### config.mk
export PLATFORM = asap7
export DESIGN_NAME = dcache_ctrl
export DESIGN_NICKNAME = d
export VERILOG_FILES = /design/src/rtl/cache_pkg.sv /design/src/rtl/dcache_array.sv /design/src/rtl/dcache_ctrl.sv
export SDC_FILE = /design/constraint.sdc
export NUM_CORES = 1
export LEC_CHECK = 0
export BUFFER_PORTS_ARGS = -buffer_cell BUFx4_ASAP7_75t_R
export CORE_MARGIN = 2
export CORE_UTILIZATION = 45
export CORNER = WC
export DETAILED_ROUTE_END_ITERATION = 7
export PLACE_DENSITY = 0.68
export SYNTH_ARGS = -nofsm -noshare
export SYNTH_HDL_FRONTEND = slang
export SYNTH_SLANG_ARGS = --single-unit
### constraint.sdc
# times in ps, capacitances in fF
create_clock -name clk -period 2120 [get_ports clk]
set_input_delay 212 -clock clk [delete_from_list [all_inputs] [get_ports clk]]
set_output_delay 212 -clock clk [all_outputs]
set_load 5 [all_outputs]
### src/rtl/cache_pkg.sv
// rtl/cache_pkg.sv - shared state enum, defaults, width helpers and block type for the data cache
// Used by dcache_ctrl, whose optional counters are enabled with DCACHE_STATS_EN.
package cache_pkg;

  localparam int DEFAULT_LINES = 8;
  localparam int DEFAULT_WORDS = 4;

  typedef enum logic [1:0] {
    IDLE      = 2'd0,
    WRITEBACK = 2'd1,
    ALLOCATE  = 2'd2
  } cache_state_t;

  typedef logic [DEFAULT_WORDS-1:0][31:0] block_t;

  function automatic int index_w(input int lines);
    return $clog2(lines);
  endfunction

  function automatic int offset_w(input int words);
    return $clog2(words) + 2;
  endfunction

  function automatic int tag_w(input int lines, input int words);
    return 32 - index_w(lines) - offset_w(words);
  endfunction

endpackage

### src/rtl/dcache_array.sv
// rtl/dcache_array.sv - valid/dirty/tag/data storage with one read port and one write port
// Write port does either a single word store (sets dirty) or a whole block fill (clears dirty).
module dcache_array
  import cache_pkg::*;
#(
  parameter int  LINES    = DEFAULT_LINES,
  parameter int  WORDS    = DEFAULT_WORDS,
  localparam int INDEX_W  = index_w(LINES),
  localparam int OFFSET_W = offset_w(WORDS),
  localparam int TAG_W    = tag_w(LINES, WORDS)
) (
  input  logic                 clk,
  input  logic                 reset,
  input  logic [INDEX_W-1:0]   rd_index,
  output logic                 rd_valid,
  output logic                 rd_dirty,
  output logic [TAG_W-1:0]     rd_tag,
  output logic [32*WORDS-1:0]  rd_block,
  input  logic [INDEX_W-1:0]   wr_index,
  input  logic                 wr_word_en,
  input  logic [OFFSET_W-3:0]  wr_word_sel,
  input  logic [31:0]          wr_word,
  input  logic                 wr_fill_en,
  input  logic [TAG_W-1:0]     wr_fill_tag,
  input  logic [32*WORDS-1:0]  wr_fill_block
);

  logic [LINES-1:0]        valid_q;
  logic [LINES-1:0]        dirty_q;
  logic [TAG_W-1:0]        tag_q  [LINES];
  logic [WORDS-1:0][31:0]  data_q [LINES];

  assign rd_valid = valid_q[rd_index];
  assign rd_dirty = dirty_q[rd_index];
  assign rd_tag   = tag_q[rd_index];
  assign rd_block = data_q[rd_index];

  // Only the status bits are reset; tags and data are don't-care while invalid.
  always_ff @(posedge clk) begin
    if (reset) begin
      valid_q <= '0;
      dirty_q <= '0;
    end else if (wr_fill_en) begin
      valid_q[wr_index] <= 1'b1;
      dirty_q[wr_index] <= 1'b0;
    end else if (wr_word_en) begin
      dirty_q[wr_index] <= 1'b1;
    end
  end

  always_ff @(posedge clk) begin
    if (wr_fill_en) begin
      tag_q[wr_index]  <= wr_fill_tag;
      data_q[wr_index] <= wr_fill_block;
    end else if (wr_word_en) begin
      data_q[wr_index][wr_word_sel] <= wr_word;
    end
  end

endmodule

### src/rtl/dcache_ctrl.sv
// rtl/dcache_ctrl.sv - direct-mapped write-back write-allocate data cache controller
// Define DCACHE_STATS_EN to add saturating hit_count/miss_count outputs.
module dcache_ctrl
  import cache_pkg::*;
#(
  parameter int  LINES    = DEFAULT_LINES,
  parameter int  WORDS    = DEFAULT_WORDS,
  localparam int INDEX_W  = index_w(LINES),
  localparam int OFFSET_W = offset_w(WORDS),
  localparam int TAG_W    = tag_w(LINES, WORDS)
) (
  input  logic                   clk,
  input  logic                   reset,
  input  logic                   cpu_read,
  input  logic                   cpu_write,
  input  logic [31:0]            cpu_addr,
  input  logic [31:0]            cpu_wdata,
  output logic [31:0]            cpu_rdata,
  output logic                   cpu_busywait,
  output logic                   mem_req,
  output logic                   mem_we,
  output logic [31-OFFSET_W:0]   mem_addr,
  output logic [32*WORDS-1:0]    mem_wdata,
  input  logic [32*WORDS-1:0]    mem_rdata,
  input  logic                   mem_ack
`ifdef DCACHE_STATS_EN
  ,
  output logic [31:0]            hit_count,
  output logic [31:0]            miss_count
`endif
);

  cache_state_t state_q, state_d;

  logic [TAG_W-1:0]       addr_tag;
  logic [INDEX_W-1:0]     addr_index;
  logic [OFFSET_W-3:0]    addr_word;
  logic                   addr_unused;

  logic                   line_valid;
  logic                   line_dirty;
  logic [TAG_W-1:0]       line_tag;
  logic [32*WORDS-1:0]    line_block;
  logic [WORDS-1:0][31:0] line_words;

  logic                   access;
  logic                   hit;
  logic                   word_we;
  logic                   fill_we;
  logic                   rd_fire;
  logic [31:0]            hit_word;
  logic [31:0]            rdata_q;

  assign addr_tag    = cpu_addr[31 -: TAG_W];
  assign addr_index  = cpu_addr[OFFSET_W +: INDEX_W];
  assign addr_word   = cpu_addr[2 +: OFFSET_W-2];
  assign addr_unused = ^cpu_addr[1:0];

  assign access     = cpu_read | cpu_write;
  assign hit        = line_valid & (line_tag == addr_tag);
  assign line_words = line_block;
  assign hit_word   = line_words[addr_word];

  dcache_array #(
    .LINES (LINES),
    .WORDS (WORDS)
  ) u_array (
    .clk           (clk),
    .reset         (reset),
    .rd_index      (addr_index),
    .rd_valid      (line_valid),
    .rd_dirty      (line_dirty),
    .rd_tag        (line_tag),
    .rd_block      (line_block),
    .wr_index      (addr_index),
    .wr_word_en    (word_we),
    .wr_word_sel   (addr_word),
    .wr_word       (cpu_wdata),
    .wr_fill_en    (fill_we),
    .wr_fill_tag   (addr_tag),
    .wr_fill_block (mem_rdata)
  );

  // A store wins over a simultaneous load, so reads only fire when cpu_write is low.
  always_comb begin
    state_d      = state_q;
    cpu_busywait = 1'b0;
    word_we      = 1'b0;
    fill_we      = 1'b0;
    rd_fire      = 1'b0;
    case (state_q)
      IDLE: begin
        if (access) begin
          if (hit) begin
            word_we = cpu_write;
            rd_fire = ~cpu_write;
          end else begin
            cpu_busywait = 1'b1;
            state_d      = (line_valid & line_dirty) ? WRITEBACK : ALLOCATE;
          end
        end
      end
      WRITEBACK: begin
        cpu_busywait = 1'b1;
        if (mem_ack) state_d = ALLOCATE;
      end
      ALLOCATE: begin
        cpu_busywait = 1'b1;
        if (mem_ack) begin
          fill_we = 1'b1;
          state_d = IDLE;
        end
      end
      default: state_d = IDLE;
    endcase
  end

  always_ff @(posedge clk) begin
    if (reset) begin
      state_q <= IDLE;
      mem_req <= 1'b0;
      mem_we  <= 1'b0;
      rdata_q <= '0;
    end else begin
      state_q <= state_d;
      mem_req <= (state_d != IDLE);
      mem_we  <= (state_d == WRITEBACK);
      if (rd_fire) rdata_q <= hit_word;
    end
  end

  assign cpu_rdata = rd_fire ? hit_word : rdata_q;
  assign mem_addr  = (state_q == WRITEBACK) ? {line_tag, addr_index} : {addr_tag, addr_index};
  assign mem_wdata = line_block;

`ifdef DCACHE_STATS_EN
  always_ff @(posedge clk) begin
    if (reset) begin
      hit_count  <= '0;
      miss_count <= '0;
    end else begin
      if (state_q == IDLE && access && hit && hit_count != '1)
        hit_count <= hit_count + 32'd1;
      if (state_q == IDLE && state_d != IDLE && miss_count != '1)
        miss_count <= miss_count + 32'd1;
    end
  end
`endif

endmodule

==> results of run 1 <==
## worst reg2reg max path, delay by kind of cell, from the launching register on
family / cells / stage delay, ps
DFF: 1 / 88
AOI/OAI and AO/OA: 3 / 170
and+or+nand+nor: 6 / 483
buffers and inverters: 2 / 258
## routing by layer
metal / vias to the layer above / wire (µm) / track usage
M7: - / 0 / 0
M6: 0 / 6 / 0
M5: 8 / 1590 / 0.0360
M4: 731 / 5860 / 0.0517
M3: 8705 / 16700 / 0.263
M2: 51600 / 11500 / 0.300
M1: 32900 / - / -
## synth_stat cells, types with 4 or more instances
| cell | number |
|---|---|
| AO21x1 | 332 |
| OA222x2 | 25 |
| NAND2x1 | 166 |
| BUFx12f | 21 |
| AND3x1 | 678 |
| AND4x1 | 7 |
| AND2x2 | 136 |
| AO33x2 | 58 |
| OR3x2 | 4 |
| OAI22x1 | 269 |
| NOR2x1 | 315 |
| OAI21x1 | 5 |
| BUFx2 | 1148 |
| AOI211x1 | 13 |
| AOI22x1 | 1025 |
| BUFx3 | 81 |
| OR2x2 | 76 |
| OA33x2 | 4 |
| OR5x1 | 10 |
| AO211x2 | 4 |
| AO32x1 | 115 |
| OA22x2 | 18 |
| OR4x1 | 117 |
| OR3x1 | 1793 |
| AOI21x1 | 23 |
| INVx1 | 1272 |
| NOR3x1 | 6 |
| XNOR2x2 | 9 |
| XOR2x2 | 6 |
| DFFHQNx1 | 1275 |
| BUFx6f | 164 |
| OA21x2 | 67 |
| OA211x2 | 551 |
## worst max-delay path by stage
stage                startpoint  slack [ps]             to  depth (start not counted)
detailed placement  cpu_addr[5]         542  cpu_rdata[10]                         14
global route        cpu_addr[5]         499   cpu_rdata[8]                         14
floorplan           cpu_addr[6]        1062  cpu_rdata[10]                         13
CTS                 cpu_addr[5]         545  cpu_rdata[10]                         14
finish              cpu_addr[5]         521   cpu_rdata[8]                         14
global placement    cpu_addr[5]         551   cpu_rdata[8]                         14
## final cells by class
type / instances / share of cell area
Clock buffer: 126 / 0.0364
Clock inverter: 15 / 0.00192
Inverter: 1274 / 0.0478
Multi-Input combinational cell: 5840 / 0.531
Sequential cell: 1275 / 0.318
Tap cell: 566 / 0.0141
Timing Repair Buffer: 563 / 0.0503
## flip-flops by register name, indices dropped and copies added, names as in the netlist
register         cells
rdata_q             32
u_array.dirty_q      8
u_array.data_q    1024
u_array.valid_q      8
u_array.tag_q      200
mem_req              1
state_q              2
## power breakdown
part	switching, µW	internal (µW)
clock network	218	354
logic	145	130
registers	28.5	629
## cells by family after synthesis
| group | after synthesis |
|---|---|
| simple gates | 3315 |
| buf+inv | 2691 |
| compound gates | 2510 |
| flops | 1275 |
| xor+xnor | 15 |
## through the flow
stage	power, µW	hold slack [ps]	cell area (µm²)	util	instances
6_report	1520	80.4	1170	0.452	9659
5_1_grt	1550	81.7	1170	0.452	9659
4_1_cts	1520	79.7	1170	0.452	9657
3_5_place_dp	961	79.3	1120	0.435	9516
3_3_place_gp	957	78.3	1120	0.435	9516
2_1_floorplan	922	75.5	1170	-	9806
==> summary.txt, run 1 <==
Layout
  • Reg area: 372 µm²
  • Syn-to-layout area delta: 0.00265%
  • Area used by multi-input combinational logic: 621 µm²
  • Fillers: approximately 12000
  • Number of diodes: 0
  • Final #Nets: 9227
  • Share of layout cells above drive strength 1: 0.185
  • Most frequent cells in the layout: 1789 x OR3x1, 1275 x DFFHQNx1, 1268 x INVx1
  • Most common cell after layout, fill and taps aside: OR3x1

Hold path
  • Hold Path Sink: u_array.valid_q[6]
  • Hold path depth: 1
  • Hold WC Path Type: reg -> reg
  • Worst Min Path Start: u_array.valid_q[6]

STA
  • Final worst slack: 521 ps
  • Max_slew headroom: 0.0125
  • Tightest Pin Transition: 316 ps
  • Max Freq: between 600 and 700 MHz
  • Hold Vio Cnt, Final: 0
  • Clk_skew: 15.4 ps
  • Fin crit period: 1599 ps
  • Final setup violating endpoints: 0
  • Setup_tns: 0 ps
  • Pins Over Slew Limit: 0
  • Crit share post-route: 0.754
  • Unrepaired setup endpoints after global routing: no

Setup path
  • Max incr delay on CP: 125 ps
  • CP cell instances: BUFx4, AND2x2, BUFx5, NAND2x1, BUFx5, BUFx5, BUFx5, OAI22x1, OR4x1, OR2x2, OA211x2, AO21x1, OA21x2, BUFx4
  • R2R depth: 11
  • R2R Path Start: u_array.tag_q[5][1]
  • CP startpoint kind: input port
  • Reg-to-Reg End: u_array.data_q[4][78]
  • WP data required: about 1900 ps
  • Flop-to-flop setup slack: 1091 ps
  • Setup Crit Path Kind: in -> out
  • CP top delay family: buffers and inverters
  • Crit-path most repeated cell: BUFx5
  • Worst-path maximum fanout: 41
  • Endpoint type of the worst setup path: output port
  • Worst Path Arrival: 1387 ps
  • CP bufs+invs: 6
  • Slowest cell on crit path: AND2x2

Global routing
  • Largest net degree at the start of global routing: approximately 110
  • Total grt overflow: 0
  • Total track usage: 0.133
  • Vias in the first global route: 80300
  • First-pass GRT wire length: 50600 µm

Clock network
  • Worst skew pair latency: 140 ps
  • CTS Buf Count: 76
  • Number of setup buffers added after CTS: 0
  • Hold-fix buffers at CTS: 0
  • Clk sinks: ~1300
  • Clock buffer depth: 3
  • CTS resizes: 0
  • Clock slew at reported path FFs: 21 ps
  • Clock root buffer: BUFx16f
  • Number of H-tree levels: 3
  • CTS tree: built

Synthesis
  • Ys flop type: DFFHQNx1
  • Post-synthesis compound-gate area fraction: 0.278
  • Adder-Cell Fraction of Synth Area: 0
  • Ys Warns: 1
  • Count of cell types in the netlist: 39
  • Simple-Gate Fraction of Synth Area: 0.251
  • Top cell type by total area after synthesis: DFFHQNx1
  • Post-Syn Instances: 9806
  • Syn_nets: ~10000
  • Largest family of logic cells by synthesized area: compound AO/OA/AOI/OAI gates
  • Sequential-to-total area share from yosys stat: 0.318
  • Top cells by area, synth: DFFHQNx1 32%, OR3x1 13%, AOI22x1 13%
  • Avg Cell Area, Syn: 0.119 µm²
  • Post-synthesis xor/xnor area fraction: 0.00206
  • Synthesized area: between 1000 and 1500 µm²
  • Asr flop ratio synth: 0
  • Synthesized flop and latch total: 1275
  • Synth top area share: 0.318

Die
  • Row count: 188
  • Die width: 55.0 µm
  • Full die area: around 3000 µm²
  • Starting Density: 0.452
  • I/O pins: 388
  • Core area: 2580 µm²
  • Die Ht: 55.0 µm

Placed design
  • Dpl ws: 542 ps
  • Buffers added on ports: 385
  • Placer Congestion: 0.599
  • Final HPWL DP: 22900 µm

Routing
  • Average via count per standard cell: 9.72
  • Initial DRC Count: 3017
  • Drt wl/cell: 3.68 µm
  • Antenna Nets Post-Route: 0
  • Pre-Repair DR Iteration Count: 6
  • Routed Wire Length: 35600 µm
  • DR DRC count: 0
  • Vias: 93900

Power and ir drop
  • Power Density: around 1300 nW/µm²
  • VDD IR max: 0.714 mV
  • Leakage: 16.5 µW

Run
  • Max-Cap Viols: 0

Run status
  • Outcome: finished clean
Note: power is estimated with default switching activity, not from simulation.
==> run 2: changes to the inputs <==
Settings changed: ABC_AREA set to 1.
Clock period 2120 ps to 1479 ps, I/O delays scaled along.
==> summary.txt, run 2 <==
Run status
  • Outcome: finished clean

STA
  • Pins Over Slew Limit: 0 (unchanged)
  • Setup_tns: 0 ps (unchanged)
  • Fin crit period: between 1000 and 1500 ps
  • Max Freq: 795 MHz
  • Final setup violating endpoints: 0 (unchanged)
  • Hold Vio Cnt, Final: 0 (unchanged)
  • Clk_skew: 16.1 ps (+0.687 ps)
  • Tightest Pin Transition: 302 ps (-13.6 ps)
  • Unrepaired setup endpoints after global routing: no
  • Max_slew headroom: 0.0550 (+0.0425)
  • Crit share post-route: 0.851

Layout
  • Syn-to-layout area delta: 5.39%
  • Core Util, Final: 0.477 (+0.0249)
  • Most common cell after layout, fill and taps aside: OAI21x1
  • Layout Cells excl Fill: 8210 (-15%)
  • Final #Nets: 7915 (-14%)
  • Number of diodes: 0 (unchanged)
  • Biggest regs: u_array.data_q (1024), u_array.tag_q (200), rdata_q (32)
  • Share of layout cells above drive strength 1: 0.124 (-0.0607)
  • Max reg flops: 1024 (unchanged)
  • Fillers: 10700 (-13%)
  • Most frequent cells in the layout: 2389 x OAI21x1, 1275 x INVx1, 1275 x DFFHQNx1
  • Largest register by flop count: u_array.data_q

Routing
  • Vias: 73000 (-22%)
  • Antenna Nets Post-Route: 0 (unchanged)
  • Highest routed metal layer: M7
  • Initial DRC Count: 1264 (-58%)
  • M3 Routed Length: 14200 µm (-15%)
  • Routed Wire Length: 30100 µm (-15%)
  • DR DRC count: 0 (unchanged)
  • M4 Wirelength: 4750 µm (-19%)
  • Drt wl/cell: 3.67 µm (-0.31%)
  • Pre-Repair DR Iteration Count: 4 (-2)
  • Average via count per standard cell: 8.89 (-8.5%)
  • WL M2: 9980 µm (-13%)

Run
  • Max-Cap Viols: 0 (unchanged)

Die
  • Row count: 173 (-8.0%)
  • I/O pins: 388 (unchanged)
  • Full die area: 2590 µm² (-14%)
  • Die Ht: 50.9 µm (-7.3%)
  • Starting Density: 0.453 (+0.000531)
  • Die width: 50.9 µm (-7.3%)
  • Core area: 2190 µm² (-15%)

Synthesis
  • Top cells by count, synth: 2389 x OAI21x1, 1286 x INVx1, 1275 x DFFHQNx1
  • Synthesized flop and latch total: 1275 (unchanged)
  • Synth top area share: 0.375 (+0.0571)
  • Top cell type by total area after synthesis: DFFHQNx1
  • Syn_nets: 7960 (-20%)
  • Top cells by area, synth: DFFHQNx1 38%, OAI21x1 28%, INVx1 5.7%
  • Sequential-to-total area share from yosys stat: 0.375 (+0.0571)
  • Ys flop type: DFFHQNx1
  • Count of cell types in the netlist: 41 (+5.1%)
  • Avg Cell Area, Syn: 0.128 µm² (+7.1%)
  • Most frequent cell after synthesis: OAI21x1
  • Asr flop ratio synth: 0 (unchanged)
  • Post-Syn Instances: 7763 (-21%)
  • Ys Warns: 1 (unchanged)
  • Synthesized area: 991 µm² (-15%)

Setup path
  • R2R Path Start: u_array.tag_q[4][19]
  • R2R depth: 15 (+4)
  • CP startpoint kind: input port
  • Setup Crit Path Kind: in -> out
  • Flop-to-flop setup slack: 570 ps (-521 ps)
  • Worst-path maximum fanout: 60 (+46%)
  • WP data required: 1331 ps (-577 ps)
  • CP startpoint: cpu_addr[4]
  • Worst Path Arrival: 1110 ps (-277 ps)
  • Endpoint type of the worst setup path: output port
  • Critical Path End: cpu_rdata[17]
  • Reg-to-Reg End: u_array.data_q[5][65]

Clock network
  • Clock slew at reported path FFs: 24 ps (+3 ps)
  • Worst skew pair latency: 139 ps (-2 ps)
  • Number of H-tree levels: 3 (unchanged)
  • Clock buffer depth: 3 (unchanged)
  • Clk sinks: 1275 (unchanged)
  • CTS resizes: 0 (unchanged)
  • CTS tree: built
  • CTS Buf Count: 75 (-1.3%)
  • Number of setup buffers added after CTS: 0 (unchanged)
  • Clock root buffer: BUFx16f
  • Hold-fix buffers at CTS: 0 (unchanged)

Hold path
  • Hold WC Path Type: in -> reg
  • Hold path depth: 2 (+1)

Global routing
  • Total grt overflow: 0 (unchanged)
  • Total track usage: 0.134 (+0.000604)
  • First-pass GRT wire length: 41700 µm (-17%)
  • Largest net degree at the start of global routing: 73 (-30%)
  • Vias in the first global route: 61700 (-23%)

Placed design
  • Buffers added on ports: 385 (unchanged)
  • Placer Congestion: 0.633 (+5.8%)
  • Dpl cells: 8074 (-15%)
  • Final HPWL DP: 20300 µm (-12%)

Power and ir drop
  • Power Density: 2690 nW/µm² (+110%)
  • Leakage: 12.0 µW (-27%)
  • VDD IR max: 1.29 mV (+81%)
-- run 2: logic make-up after synthesis --
logic type                share of synthesized area
AOI/OAI and AO/OA                             0.385
buffers and inverters                         0.120
DFF                                           0.375
and+or+nand+nor                               0.115
xor gates and xnor gates                    0.00389
-- run 2: worst max-delay path, stage by stage --
cell     delay [ps]
BUFx10           54
INVx8            80
BUFx3           116
NAND2x1          33
NAND3x1          41
OAI21x1          40
NOR2x1           33
XOR2x2           53
NAND3x1          25
NOR2x1           31
NAND2x2          35
NOR2x1           33
NAND2x2          87
BUFx3            96
NOR2x1           47
AOI21x1          25
BUFx4            47
-- run 2: how the worst min path moves through the flow --
stage                       start              endpoint
2_1_floorplan  u_array.valid_q[0]    u_array.valid_q[0]
3_3_place_gp   u_array.valid_q[7]    u_array.valid_q[7]
3_5_place_dp   u_array.valid_q[7]    u_array.valid_q[7]
4_1_cts              cpu_addr[17]  u_array.tag_q[3][10]
5_1_grt              cpu_addr[17]  u_array.tag_q[3][10]
6_report             cpu_addr[10]   u_array.tag_q[0][3]
-- run 2: per-stage QoR --
step / hold WS [ps] / setup slack (ps) / instance area (µm²) / total power, µW
floorplan: 80.1 / 574 / 991 / 1900
global placement: 82.5 / 235 / 1000 / 2030
detailed placement: 83.3 / 236 / 1000 / 2040
CTS: 54.7 / 238 / 1040 / 2810
global route: 60.9 / 196 / 1040 / 2880
finish: 72.0 / 221 / 1040 / 2810
-- run 2: per-layer routing --
| metal | GRT usage | up-vias |
|---|---|---|
| M5 | 0.0326 | 42 |
| M6 | 0.00309 | 2 |
| M4 | 0.0545 | 698 |
| M1 | - | 25500 |
| M2 | 0.299 | 41100 |
| M3 | 0.266 | 5698 |
| M7 | 0.000931 | - |
-- run 2: cell type report --
class                   count  area, µm²  area share
repair buffers            595       59.7      0.0572
well taps                 433       12.6      0.0121
multi-input cells        4480        500       0.479
flip-flops and latches   1275        372       0.356
clock buffers             114       40.5      0.0388
inverters                1291       57.1      0.0546
clock inverters            22       2.42     0.00232
-- run 2: power breakdown --
group / switching [µW] / leakage, µW / total, µW / internal [µW]
Combinational: 498 / 7.38 / 802 / 297
Sequential: 73.0 / 3.71 / 1220 / 1140
Clock: 303 / 0.934 / 792 / 488
Total: 873 / 12.0 / 2810 / 1920
